**config.mk**
```make
export PLATFORM = ihp-sg13g2
export DESIGN_NAME = par_serial8
export DESIGN_NICKNAME = d
export VERILOG_FILES = /design/src/rtl/par_serial8.sv
export SDC_FILE = /design/constraint.sdc
export NUM_CORES = 1
export LEC_CHECK = 0
export BUFFER_PORTS_ARGS = -buffer_cell sg13g2_buf_4
export CAP_MARGIN = 20
export CELL_PAD_IN_SITES_DETAIL_PLACEMENT = 0
export CELL_PAD_IN_SITES_GLOBAL_PLACEMENT = 1
export CORE_UTILIZATION = 49
export CTS_BUF_LIST = sg13g2_buf_4
export DETAILED_ROUTE_END_ITERATION = 12
export PLACE_DENSITY_LB_ADDON = 0.1
export SYNTH_ARGS = -nofsm -noshare
export SYNTH_HDL_FRONTEND = slang
export SYNTH_SLANG_ARGS = --single-unit
```
**constraint.sdc**
```tcl
create_clock -name clk -period 1.3 [get_ports clk]
set_input_delay 0.26 -clock clk [delete_from_list [all_inputs] [get_ports clk]]
set_output_delay 0.26 -clock clk [all_outputs]
set_load 0.05 [all_outputs]
```
**src/rtl/par_serial8.sv**
```systemverilog
// Byte-to-bit serializer: a 2-entry byte FIFO feeds an MSB-first shift register,
// and the idle character goes out whenever no byte is queued at a load point.
module par_serial8 #(
    parameter logic [7:0]  IDLE_CHAR = 8'hBC,
    parameter int unsigned BUF_DEPTH = 2
) (
    input  logic       clk,
    input  logic       reset,
    input  logic [7:0] in_data8,
    input  logic       in8,
    output logic       ready8,
    output logic       out_serial,
    output logic       out_valid,
    output logic       byte_start,
    output logic       err_ovf
);

    localparam logic [1:0] FULL = 2'(BUF_DEPTH);

    logic [7:0] shreg_q,    shreg_d;
    logic [2:0] bit_cnt_q,  bit_cnt_d;
    logic       cur_data_q, cur_data_d;
    logic [7:0] fifo_q [2];
    logic [7:0] fifo_d [2];
    logic       rd_ptr_q,   rd_ptr_d;
    logic       wr_ptr_q,   wr_ptr_d;
    logic [1:0] count_q,    count_d;
    logic       err_q,      err_d;

    logic push, drop, load, pop;

    // ready8 comes from the registered count only, so upstream sees no input-to-output path
    assign ready8     = (count_q < FULL);
    assign out_serial = shreg_q[7];
    assign byte_start = (bit_cnt_q == 3'd0);
    assign out_valid  = cur_data_q;
    assign err_ovf    = err_q;

    always_comb begin
        push = in8 && ready8;
        drop = in8 && !ready8;
        load = (bit_cnt_q == 3'd7);
        pop  = load && (count_q != 2'd0);

        bit_cnt_d  = bit_cnt_q + 3'd1;
        shreg_d    = {shreg_q[6:0], 1'b0};
        cur_data_d = cur_data_q;

        // A byte pushed on this same edge is not visible yet: load uses the pre-edge count
        if (load) begin
            if (count_q != 2'd0) begin
                shreg_d    = fifo_q[rd_ptr_q];
                cur_data_d = 1'b1;
            end else begin
                shreg_d    = IDLE_CHAR;
                cur_data_d = 1'b0;
            end
        end

        fifo_d = fifo_q;
        if (push) begin
            fifo_d[wr_ptr_q] = in_data8;
        end

        rd_ptr_d = rd_ptr_q ^ pop;
        wr_ptr_d = wr_ptr_q ^ push;

        case ({push, pop})
            2'b10:   count_d = count_q + 2'd1;
            2'b01:   count_d = count_q - 2'd1;
            default: count_d = count_q;
        endcase

        err_d = err_q | drop;
    end

    always_ff @(posedge clk or posedge reset) begin
        if (reset) begin
            shreg_q    <= IDLE_CHAR;
            bit_cnt_q  <= '0;
            cur_data_q <= 1'b0;
            fifo_q     <= '{default: '0};
            rd_ptr_q   <= 1'b0;
            wr_ptr_q   <= 1'b0;
            count_q    <= '0;
            err_q      <= 1'b0;
        end else begin
            shreg_q    <= shreg_d;
            bit_cnt_q  <= bit_cnt_d;
            cur_data_q <= cur_data_d;
            fifo_q     <= fifo_d;
            rd_ptr_q   <= rd_ptr_d;
            wr_ptr_q   <= wr_ptr_d;
            count_q    <= count_d;
            err_q      <= err_d;
        end
    end

endmodule

```
# Yosys cells after proc, flatten, opt, wreduce, memory -nomap -nowiden
# Cells that the tools add are included.
# Widths: inputs -> output; s select.
# totals
regBits	33
in_bits	11
out_inout_bits	5
word_cells	42
# classes
add_sub_neg	3
magnitude_cmp	4
eq_ne	3
n_mux	10
bitwise	5
reduce_logical	8
# op_table
cell	n
$mux 8	6
$bwmux 16	1
$demux 8 s1	1
$ge 2x2->1 const B	2
$logic_and 1x1->1	4
$not 1->2	2
$pmux 2 s2	1
$reduce_bool 2->1	2
$add 3x1->3 const B	1
$eq 3x3->1 const B	1
$logic_not 3->1	1
$add 2x1->2 const B	1
$eq 2x1->1 const B	1
$eq 2x2->1 const B	1
$lt 2x1->1 const B	1
$lt 2x2->1 const B	1
$sub 2x1->2 const B	1
$xor 1x1->1	2
$logic_not 1->1	1
$mux 1	1
$or 1x1->1	1

# Longest topological paths before layout
# Gate-level depths: netlist of run 1.
# logic_depth
word_depth	6
depth_mapped	4
ltp_nobuf	3

# Least setup slack after synthesis of run 1
# No wires, ideal clock.
# synth_timing
path_kind	register to output
startpoint	reg bit_cnt_q[0]
endpoint	out byte_start
arrival_ns	0.718
path_slack_ns	0.322
path_stages_with_launch	2
cell_sequence	dfrbpq_1 -> nor3_1
# synth_between
elab_chain_len	1
# synth_lines
element	line	text
from (decl)	21	logic [2:0] bit_cnt_q, bit_cnt_d;
from (signal assigned)	89	bit_cnt_q <= bit_cnt_d;
$logic_not 3->1	35	assign byte_start = (bit_cnt_q == 3'd0);
to (decl)	14	output logic byte_start,
# Every way passes these cells.

# Worst setup path in the final report of run 1
# layout_timing
startpoint	reg count_q[1]
endpoint	reg fifo_q[7] (netlist bit)
# layout_between
elab_chain_len	2
# layout_lines
element	line	text
from (decl)	27	logic [1:0] count_q, count_d;
from (signal assigned)	94	count_q <= count_d;
$lt 2x2->1	33	assign ready8 = (count_q < FULL);
$logic_and 1x1->1	40	push = in8 && ready8;
to (signal assigned)	91	fifo_q <= fifo_d;
to (decl)	23	logic [7:0] fifo_q [2];
# Every way passes these cells.
# A chain may end at the register's enable or synchronous reset.

==> results.sh, run 1 <==
export IMPL_drtIter0Drc=52
export IMPL_finalCritPeriodShare=0.8542
export IMPL_cts_buffers_inserted=9
export IMPL_fmax_mhz=900.5
export IMPL_grt_usage=0.04746
export IMPL_synth_warnings=1
export IMPL_vias=826
export IMPL_diodes=0
export IMPL_grt_pass1_vias=912
export IMPL_die_w_um=106.1
export IMPL_cts_tree="built"
export IMPL_drv_fanout=0
export IMPL_drt_antenna_violating_nets=0
export IMPL_fin_nets=148
export IMPL_io_buffers=15
export IMPL_criticalPathCategory="reg -> reg"
export IMPL_drt_pass1_iter_count=3
export IMPL_hold_path_class="in -> reg"
export IMPL_status="completed"
export IMPL_fp_coreArea_sq_um=4801
export IMPL_drcViolationCount=0
export IMPL_hold_ws_ps=235.6
export IMPL_netlist_instances=106
export IMPL_slew_headroom=0.7851
export IMPL_syn_to_final_growth_pct=16.69
export IMPL_yosysMostFrequentCell="dfrbpq_1"
export IMPL_gp_congestion=0.4545
export IMPL_cp_max_fo=8
export IMPL_ir_worst_vdd_mv=12.29
export IMPL_via_per_inst=5.817
export IMPL_cp_slowest_cell="nand3_1"
export IMPL_ioPinCount=16
export IMPL_ctsHoldBuffers=0
export IMPL_grt_max_degree=9
export IMPL_path_clk_slew_ps=40
export IMPL_synthTopCellsByArea="dfrbpq_1 (65%), mux2_1 (15%), o21ai_1 (2.9%)"
export IMPL_hold_viol=0
export IMPL_antenna_found_initial=0
export IMPL_synth_seq_cells=33
export IMPL_grt_setup_unrepaired="false"
export IMPL_p_leak_uw=0.1385
export IMPL_fin_skew_ps=2.014
export IMPL_synth_main_ff_cell="dfrbpq_1"
export IMPL_cts_root_buf="buf_4"
export IMPL_tap_cells=0
export IMPL_worst_pin_slew_ps=538.7
export IMPL_path_cells="inv_1 > nand3_1 > mux2_1"
export IMPL_postCtsSetupRepairBufs=0
export IMPL_netlist_area_sq_um=2478
export IMPL_report_final_slew_viol_count=0
export IMPL_finalCoreUtilization=0.6024
export IMPL_die_h_um=106.1
export IMPL_insertion_delay_ps=210
export IMPL_gr_total_overflow=0
export IMPL_grt_first_pass_wirelength_um=5486
export IMPL_worstPathRequired_ps=1400
export IMPL_cts_resized=0
export IMPL_die_area_sq_um=11260
export IMPL_yosysTopAreaCell="dfrbpq_1"
export IMPL_r2r_slack_ps=190
export IMPL_start_util=0.5163
export IMPL_fin_crit_ps=1110
export IMPL_seq_area_frac_synth=0.6523
export IMPL_yosys_top_cells_count="dfrbpq_1 (33), mux2_1 (21), nand2_1 (8), o21ai_1 (8), inv_1 (5)"
export IMPL_core_rowCount=18
export IMPL_cpPeakStageDelay_ps=450
export IMPL_syn_nets=117
export IMPL_endpoint_kind="register"
export IMPL_dp_hpwl_um=2428
export IMPL_htree_levels=3
export IMPL_routed_wl_um=3355
export IMPL_cts_sinks=33
export IMPL_clock_tree_buffer_depth=2
export IMPL_synth_top_area_frac=0.6523
export IMPL_cap_violations=0
export IMPL_routedWlPerCell_um=23.63
export IMPL_synth_cell_types=21
export IMPL_layout_drive_gt1_share=0.1831
export IMPL_synth_avg_cell_area_sq_um=23.38
export IMPL_start_kind="register"
export IMPL_tns_ps=0
export IMPL_p_per_area_nw_per_um2=1076
export IMPL_setup_viol=0
export IMPL_crit_arrival_ps=1210
-- report_power, final --
group          internal (uW)  switching (uW)
Combinational            336             235
Sequential              1900             130
Clock                    269             238
-- final timing paths --
kind / start / cells after the start / end
worst max-delay path: count_q[1] / 3 / fifo_q[7]
worst min-delay path: in_data8[4] / 2 / fifo_q[4]
worst max register to register: count_q[1] / 3 / fifo_q[7]
worst min register to register: shreg_q[0] / 2 / shreg_q[1]
max in group asynchronous: reset / 3 / shreg_q[1]
min in group asynchronous: reset / 2 / wr_ptr_q
-- stage by stage --
stage	setup WS (ps)	total power, uW	std cells	instance area [sq um]
after floorplan	260.3	2461	106	2478
after global placement	140.8	2600	126	2723
after detailed placement	128.0	2624	126	2723
after CTS	152.1	3136	142	2892
after global routing	62.86	3259	142	2892
final	189.5	3112	142	2892
-- placed cells by master, fill, tap and decap left out --
master / n
nand4_1: 1
o21ai_1: 8
xor2_1: 1
nand2_1: 8
nand2b_2: 1
nor2_2: 1
nand2b_1: 3
a21o_1: 3
or2_1: 1
nand3_1: 4
nor2b_1: 3
dfrbpq_1: 33
mux2_1: 21
inv_1: 12
nor3_1: 1
buf_4: 24
a21oi_1: 4
nor2_1: 1
xnor2_1: 3
buf_1: 9
-- final cells by class --
| class | count | area [sq um] |
|---|---|---|
| Clock buffer | 9 | 130.6 |
| Clock inverter | 7 | 38.10 |
| Fill cell | 241 | 1909 |
| Inverter | 5 | 27.22 |
| Multi-Input combinational cell | 64 | 796.5 |
| Sequential cell | 33 | 1617 |
| Timing Repair Buffer | 24 | 283.0 |
-- state kept, by name, indices dropped and copies added, names as in the netlist --
register	cells
err_ovf	1
rd_ptr_q	1
shreg_q	8
fifo_q	16
out_valid	1
count_q	2
bit_cnt_q	3
wr_ptr_q	1
-- critical path, delay by kind of cell, from the launching register on --
| kind | cells | cell delay, ps |
|---|---|---|
| flip-flops | 1 | 220 |
| AND/OR/NAND/NOR | 1 | 450 |
| buffers and inverters | 1 | 80 |
| multiplexers | 1 | 240 |
-- routing by layer --
| layer | track usage | routed length [um] |
|---|---|---|
| Metal5 | 0 | 0 |
| Metal4 | 0 | 24 |
| Metal3 | 0.07451 | 1462 |
| Metal2 | 0.1210 | 1868 |
-- cells by family after synthesis --
logic type / after synthesis / synth area share
AOI/OAI and AO/OA: 15 / 0.05930
xor gates and xnor gates: 4 / 0.02343
buffers and inverters: 9 / 0.02635
DFF: 33 / 0.6523
muxes: 21 / 0.1537
and+or+nand+nor: 24 / 0.08492
(Power assumes the default switching activity.)
==> run 2, diff against run 1 <==
Settings changed: BUFFER_PORTS_ARGS -buffer_cell sg13g2_buf_4 to not set, CORE_UTILIZATION 49 to 50, DONT_BUFFER_PORTS set to 1.
==> results.sh, run 2 (same netlist as run 1, synthesis figures left out) <==
export IMPL_p_per_area_nw_per_um2=1143
export IMPL_syn_to_final_growth_pct=8.492
export IMPL_grt_usage=0.05076
export IMPL_path_cells="inv_1 > nand3_1 > mux2_1"
export IMPL_dp_hpwl_um=2413
export IMPL_fp_coreArea_sq_um=4768
export IMPL_path_clk_slew_ps=40
export IMPL_cts_sinks=33
export IMPL_die_w_um=105.4
export IMPL_cp_slowest_cell="nand3_1"
export IMPL_ir_worst_vdd_mv=12.94
export IMPL_setup_viol=0
export IMPL_io_buffers=0
export IMPL_fmax_mhz=896.0
export IMPL_cts_resized=0
export IMPL_routedWlPerCell_um=26.52
export IMPL_worst_pin_slew_ps=566.5
export IMPL_finalCritPeriodShare=0.8585
export IMPL_via_per_inst=6.209
export IMPL_layout_drive_gt1_share=0.08527
export IMPL_core_rowCount=18
export IMPL_gp_congestion=0.4555
export IMPL_hold_path_depth=1
export IMPL_clock_tree_buffer_depth=2
export IMPL_fin_crit_ps=1116
export IMPL_busiest_layer="Metal2"
export IMPL_cpPeakStageDelay_ps=470
export IMPL_power_switching_share=0.1955
export IMPL_largest_register="fifo_q"
export IMPL_ctsHoldBuffers=0
export IMPL_diodes=0
export IMPL_cts_buffers_inserted=9
export IMPL_grtUsagemetal3=0.08081
export IMPL_antenna_found_initial=0
export IMPL_p_total_uw=3073
export IMPL_cp_max_fo=8
export IMPL_criticalPathCategory="reg -> reg"
export IMPL_htree_levels=3
export IMPL_die_area_sq_um=11110
export IMPL_drtIter0Drc=58
export IMPL_fin_skew_ps=2.258
export IMPL_worstPathRequired_ps=1400
export IMPL_fin_ws_ps=183.9
export IMPL_report_final_slew_viol_count=0
export IMPL_drt_pass1_iter_count=2
export IMPL_p_leak_uw=0.1432
export IMPL_grt_setup_unrepaired="false"
export IMPL_p_clk_frac=0.168
export IMPL_gr_total_overflow=0
export IMPL_grt_use_metal4=0
export IMPL_endpoint_kind="register"
export IMPL_routed_wl_um=3421
export IMPL_postCtsSetupRepairBufs=0
export IMPL_start_util=0.5198
export IMPL_grt_pass1_vias=895
export IMPL_grt_max_degree=9
export IMPL_largest_register_ff_count=16
export IMPL_seqPwrFrac=0.660
export IMPL_pwr_share_comb=0.172
export IMPL_drt_antenna_violating_nets=0
export IMPL_drv_fanout=0
export IMPL_insertion_delay_ps=220
export IMPL_reg_top3="fifo_q: 16 flops, shreg_q: 8 flops, bit_cnt_q: 3 flops"
export IMPL_r2r_slack_ps=180
export IMPL_vias=801
export IMPL_p_sw_uw=600.8
export IMPL_start_kind="register"
export IMPL_hold_path_class="in -> reg"
export IMPL_grt_use_metal2=0.1279
export IMPL_layout_common_cells="dfrbpq_1 (33), mux2_1 (21), inv_1 (12), buf_1 (11), buf_4 (9)"
export IMPL_die_h_um=105.4
export IMPL_path_buf_inv=1
export IMPL_slew_headroom=0.7741
export IMPL_status="completed"
export IMPL_path_delay_family="simple AND/OR/NAND/NOR gates"
export IMPL_tns_ps=0
export IMPL_ioPinCount=16
export IMPL_drcViolationCount=0
export IMPL_cts_tree="built"
export IMPL_grt_first_pass_wirelength_um=5709
export IMPL_cts_root_buf="buf_4"
export IMPL_tap_cells=0
export IMPL_fin_nets=135
export IMPL_place_ws_ps=190.1
export IMPL_cp_num_cells=3
export IMPL_cap_violations=0
export IMPL_layout_commonest_cell="dfrbpq_1"
export IMPL_p_int_uw=2472
export IMPL_hold_viol=0
export IMPL_reg2regPathDepth=3
export IMPL_crit_arrival_ps=1220
-- run 2: worst reg2reg max path, stage by stage (launching register included) --
cell      delay (ps)
dfrbpq_1         220
inv_1             70
nand3_1          470
mux2_1           240
-- run 2: routing by layer --
metal	vias up	wire length [um]
Metal1	430	-
Metal2	369	1789
Metal3	2	1627
Metal4	0	4
Metal5	-	0
-- run 2: per-stage QoR --
stage / instance area, sq um / util / hold slack (ps) / cells
global route: 2689 / 0.5639 / 139.0 / 129
detailed placement: 2520 / 0.5285 / 270.7 / 113
finish: 2689 / 0.5639 / 165.8 / 129
floorplan: 2478 / - / 252.6 / 106
global placement: 2520 / 0.5285 / 266.2 / 113
CTS: 2689 / 0.5639 / 158.6 / 129
-- run 2: cell type report --
| class | count | area [sq um] |
|---|---|---|
| repair buffers | 11 | 79.83 |
| clock buffers | 9 | 130.6 |
| inverters | 5 | 27.22 |
| multi-input cells | 64 | 796.5 |
| fillers | 259 | 2079 |
| flip-flops and latches | 33 | 1617 |
| clock inverters | 7 | 38.10 |
-- run 2: power groups by stage --
stage / sequential (uW) / clock (uW) / combinational (uW)
floorplan: 2010 / 0 / 454
global placement: 2040 / 0 / 521
detailed placement: 2040 / 0 / 530
CTS: 2030 / 528 / 535
global route: 2060 / 581 / 582
finish: 2030 / 516 / 528
-- run 2: final timing paths --
| path | startpoint | to |
|---|---|---|
| worst max-delay path | count_q[1] | fifo_q[7] |
| worst min-delay path | in_data8[6] | fifo_q[6] |
| worst max register to register | count_q[1] | fifo_q[7] |
| worst min register to register | shreg_q[4] | shreg_q[5] |
| max in group asynchronous | reset | shreg_q[7] |
| min in group asynchronous | reset | fifo_q[10] |
==> run 3, diff against run 2 <==
Settings changed: CORE_UTILIZATION 50 to 52, GPL_TIMING_DRIVEN set to 0, SETUP_SLACK_MARGIN set to 0.1.
==> results.sh, run 3 (same netlist as run 1, synthesis figures left out) <==
export IMPL_insertion_delay_ps=220
export IMPL_grt_pass1_vias=865
export IMPL_fp_coreArea_sq_um=4411
export IMPL_via_per_inst=6.285
export IMPL_die_w_um=104.0
export IMPL_report_final_slew_viol_count=0
export IMPL_fin_skew_ps=1.562
export IMPL_die_area_sq_um=10820
export IMPL_endpoint_kind="register"
export IMPL_setup_viol=0
export IMPL_cts_sinks=33
export IMPL_hold_path_class="in -> reg"
export IMPL_hold_viol=0
export IMPL_ioPinCount=16
export IMPL_route_metal3_wl_um=1557
export IMPL_gp_congestion=0.4546
export IMPL_cts_buffers_inserted=9
export IMPL_grt_first_pass_wirelength_um=5630
export IMPL_finalCritPeriodShare=0.8175
export IMPL_drtIter0Drc=30
export IMPL_drv_fanout=0
export IMPL_wl_metal2_um=1758
export IMPL_drt_pass1_iter_count=4
export IMPL_grt_setup_unrepaired="false"
export IMPL_criticalPathCategory="reg -> reg"
export IMPL_grt_usage=0.04937
export IMPL_gr_total_overflow=0
export IMPL_start_kind="register"
export IMPL_syn_to_final_growth_pct=9.517
export IMPL_htree_levels=3
export IMPL_start_util=0.5619
export IMPL_cp_max_fo=8
export IMPL_drcViolationCount=0
export IMPL_ctsHoldBuffers=0
export IMPL_io_buffers=0
export IMPL_p_leak_uw=0.1199
export IMPL_worstPathRequired_ps=1380
export IMPL_largest_register="fifo_q"
export IMPL_cts_tree="built"
export IMPL_layout_commonest_cell="dfrbpq_1"
export IMPL_reg_top3="fifo_q: 16 flops, shreg_q: 8 flops, bit_cnt_q: 3 flops"
export IMPL_core_rowCount=17
export IMPL_tap_cells=0
export IMPL_worst_pin_slew_ps=351.4
export IMPL_vias=817
export IMPL_postCtsSetupRepairBufs=0
export IMPL_metal4_length_um=38
export IMPL_ir_worst_vdd_mv=4.579
export IMPL_routed_wl_um=3354
export IMPL_fin_nets=136
export IMPL_slew_headroom=0.8599
export IMPL_fin_cells=130
export IMPL_drt_antenna_violating_nets=0
export IMPL_dp_cells=114
export IMPL_layout_drive_gt1_share=0.1154
export IMPL_routedWlPerCell_um=25.80
export IMPL_fillers=225
export IMPL_clock_tree_buffer_depth=2
export IMPL_cap_violations=0
export IMPL_fmax_mhz=941.0
export IMPL_p_per_area_nw_per_um2=1130
export IMPL_grt_max_degree=9
export IMPL_dp_hpwl_um=2390
export IMPL_diodes=0
export IMPL_finalCoreUtilization=0.6154
export IMPL_die_h_um=104.0
export IMPL_crit_arrival_ps=1150
export IMPL_largest_register_ff_count=16
export IMPL_path_clk_slew_ps=40
export IMPL_layout_common_cells="dfrbpq_1 (33), mux2_1 (21), inv_1 (11), buf_4 (10), buf_1 (10)"
export IMPL_fin_crit_ps=1063
export IMPL_antenna_found_initial=0
export IMPL_status="completed"
export IMPL_cts_root_buf="buf_4"
export IMPL_hold_ws_ps=169.5
export IMPL_tns_ps=0
==> run 3: cell count changes in the layout (fill, tap and decap cells not counted) <==
cell    previous run  this run
nor3_1             1         0
inv_2              0         1
buf_2              0         1
buf_4              9        10
inv_1             12        11
buf_1             11        10
nor3_2             0         1
==> run 3: worst max-delay path: stages, from the launching register on <==
cell,delay [ps]
dfrbpq_1,250
nand3_1,170
a21o_1,150
buf_4,80
buf_1,150
o21ai_1,130
==> run 3: power breakdown <==
part / internal (uW) / switching [uW]
registers: 1900 / 131
logic: 298 / 227
clock network: 269 / 239
==> run 3: cell type report <==
cell class	count	area [sq um]	area share
clock buffer	9	130.6	0.04813
buffer	4	38.10	0.01404
multi-input combinational	64	803.8	0.2961
sequential	33	1617	0.5956
clock inverter	7	38.10	0.01404
inverter	5	29.03	0.01070
timing repair buffer	8	58.06	0.02139
==> run 3: per-stage QoR <==
stage / cell area (sq um) / setup WS [ps] / total power [uW]
3_3_place_gp: 2478 / 84.72 / 2546
6_report: 2714 / 237.3 / 3068
4_1_cts: 2713 / 160.5 / 3093
2_1_floorplan: 2478 / 260.3 / 2461
5_1_grt: 2714 / 127.9 / 3227
3_5_place_dp: 2537 / 170.9 / 2579
==> run 3: repair_timing <==
item | in CTS | in global routing
resized for setup | 1 | 1
setup endpoints to repair | 1 | 1
cloned | 0 | 0
==> run 3: worst paths after layout <==
kind	end	depth (start not counted)	slack [ps]	from
worst max-delay path	shreg_q[4]	5	240	bit_cnt_q[0]
worst min-delay path	fifo_q[8]	1	170	in_data8[0]
worst max register to register	shreg_q[4]	5	240	bit_cnt_q[0]
worst min register to register	shreg_q[1]	2	270	shreg_q[0]
max in group asynchronous	fifo_q[6]	4	400	reset
min in group asynchronous	shreg_q[5]	2	340	reset
==> run 3: per-layer routing <==
| layer | global-route usage | vias to the layer above | share of wire |
|---|---|---|---|
| Metal5 | 0 | - | 0 |
| Metal3 | 0.07540 | 10 | 0.46 |
| Metal2 | 0.1289 | 376 | 0.52 |
| Metal1 | - | 431 | - |
| Metal4 | 0 | 0 | 0.011 |
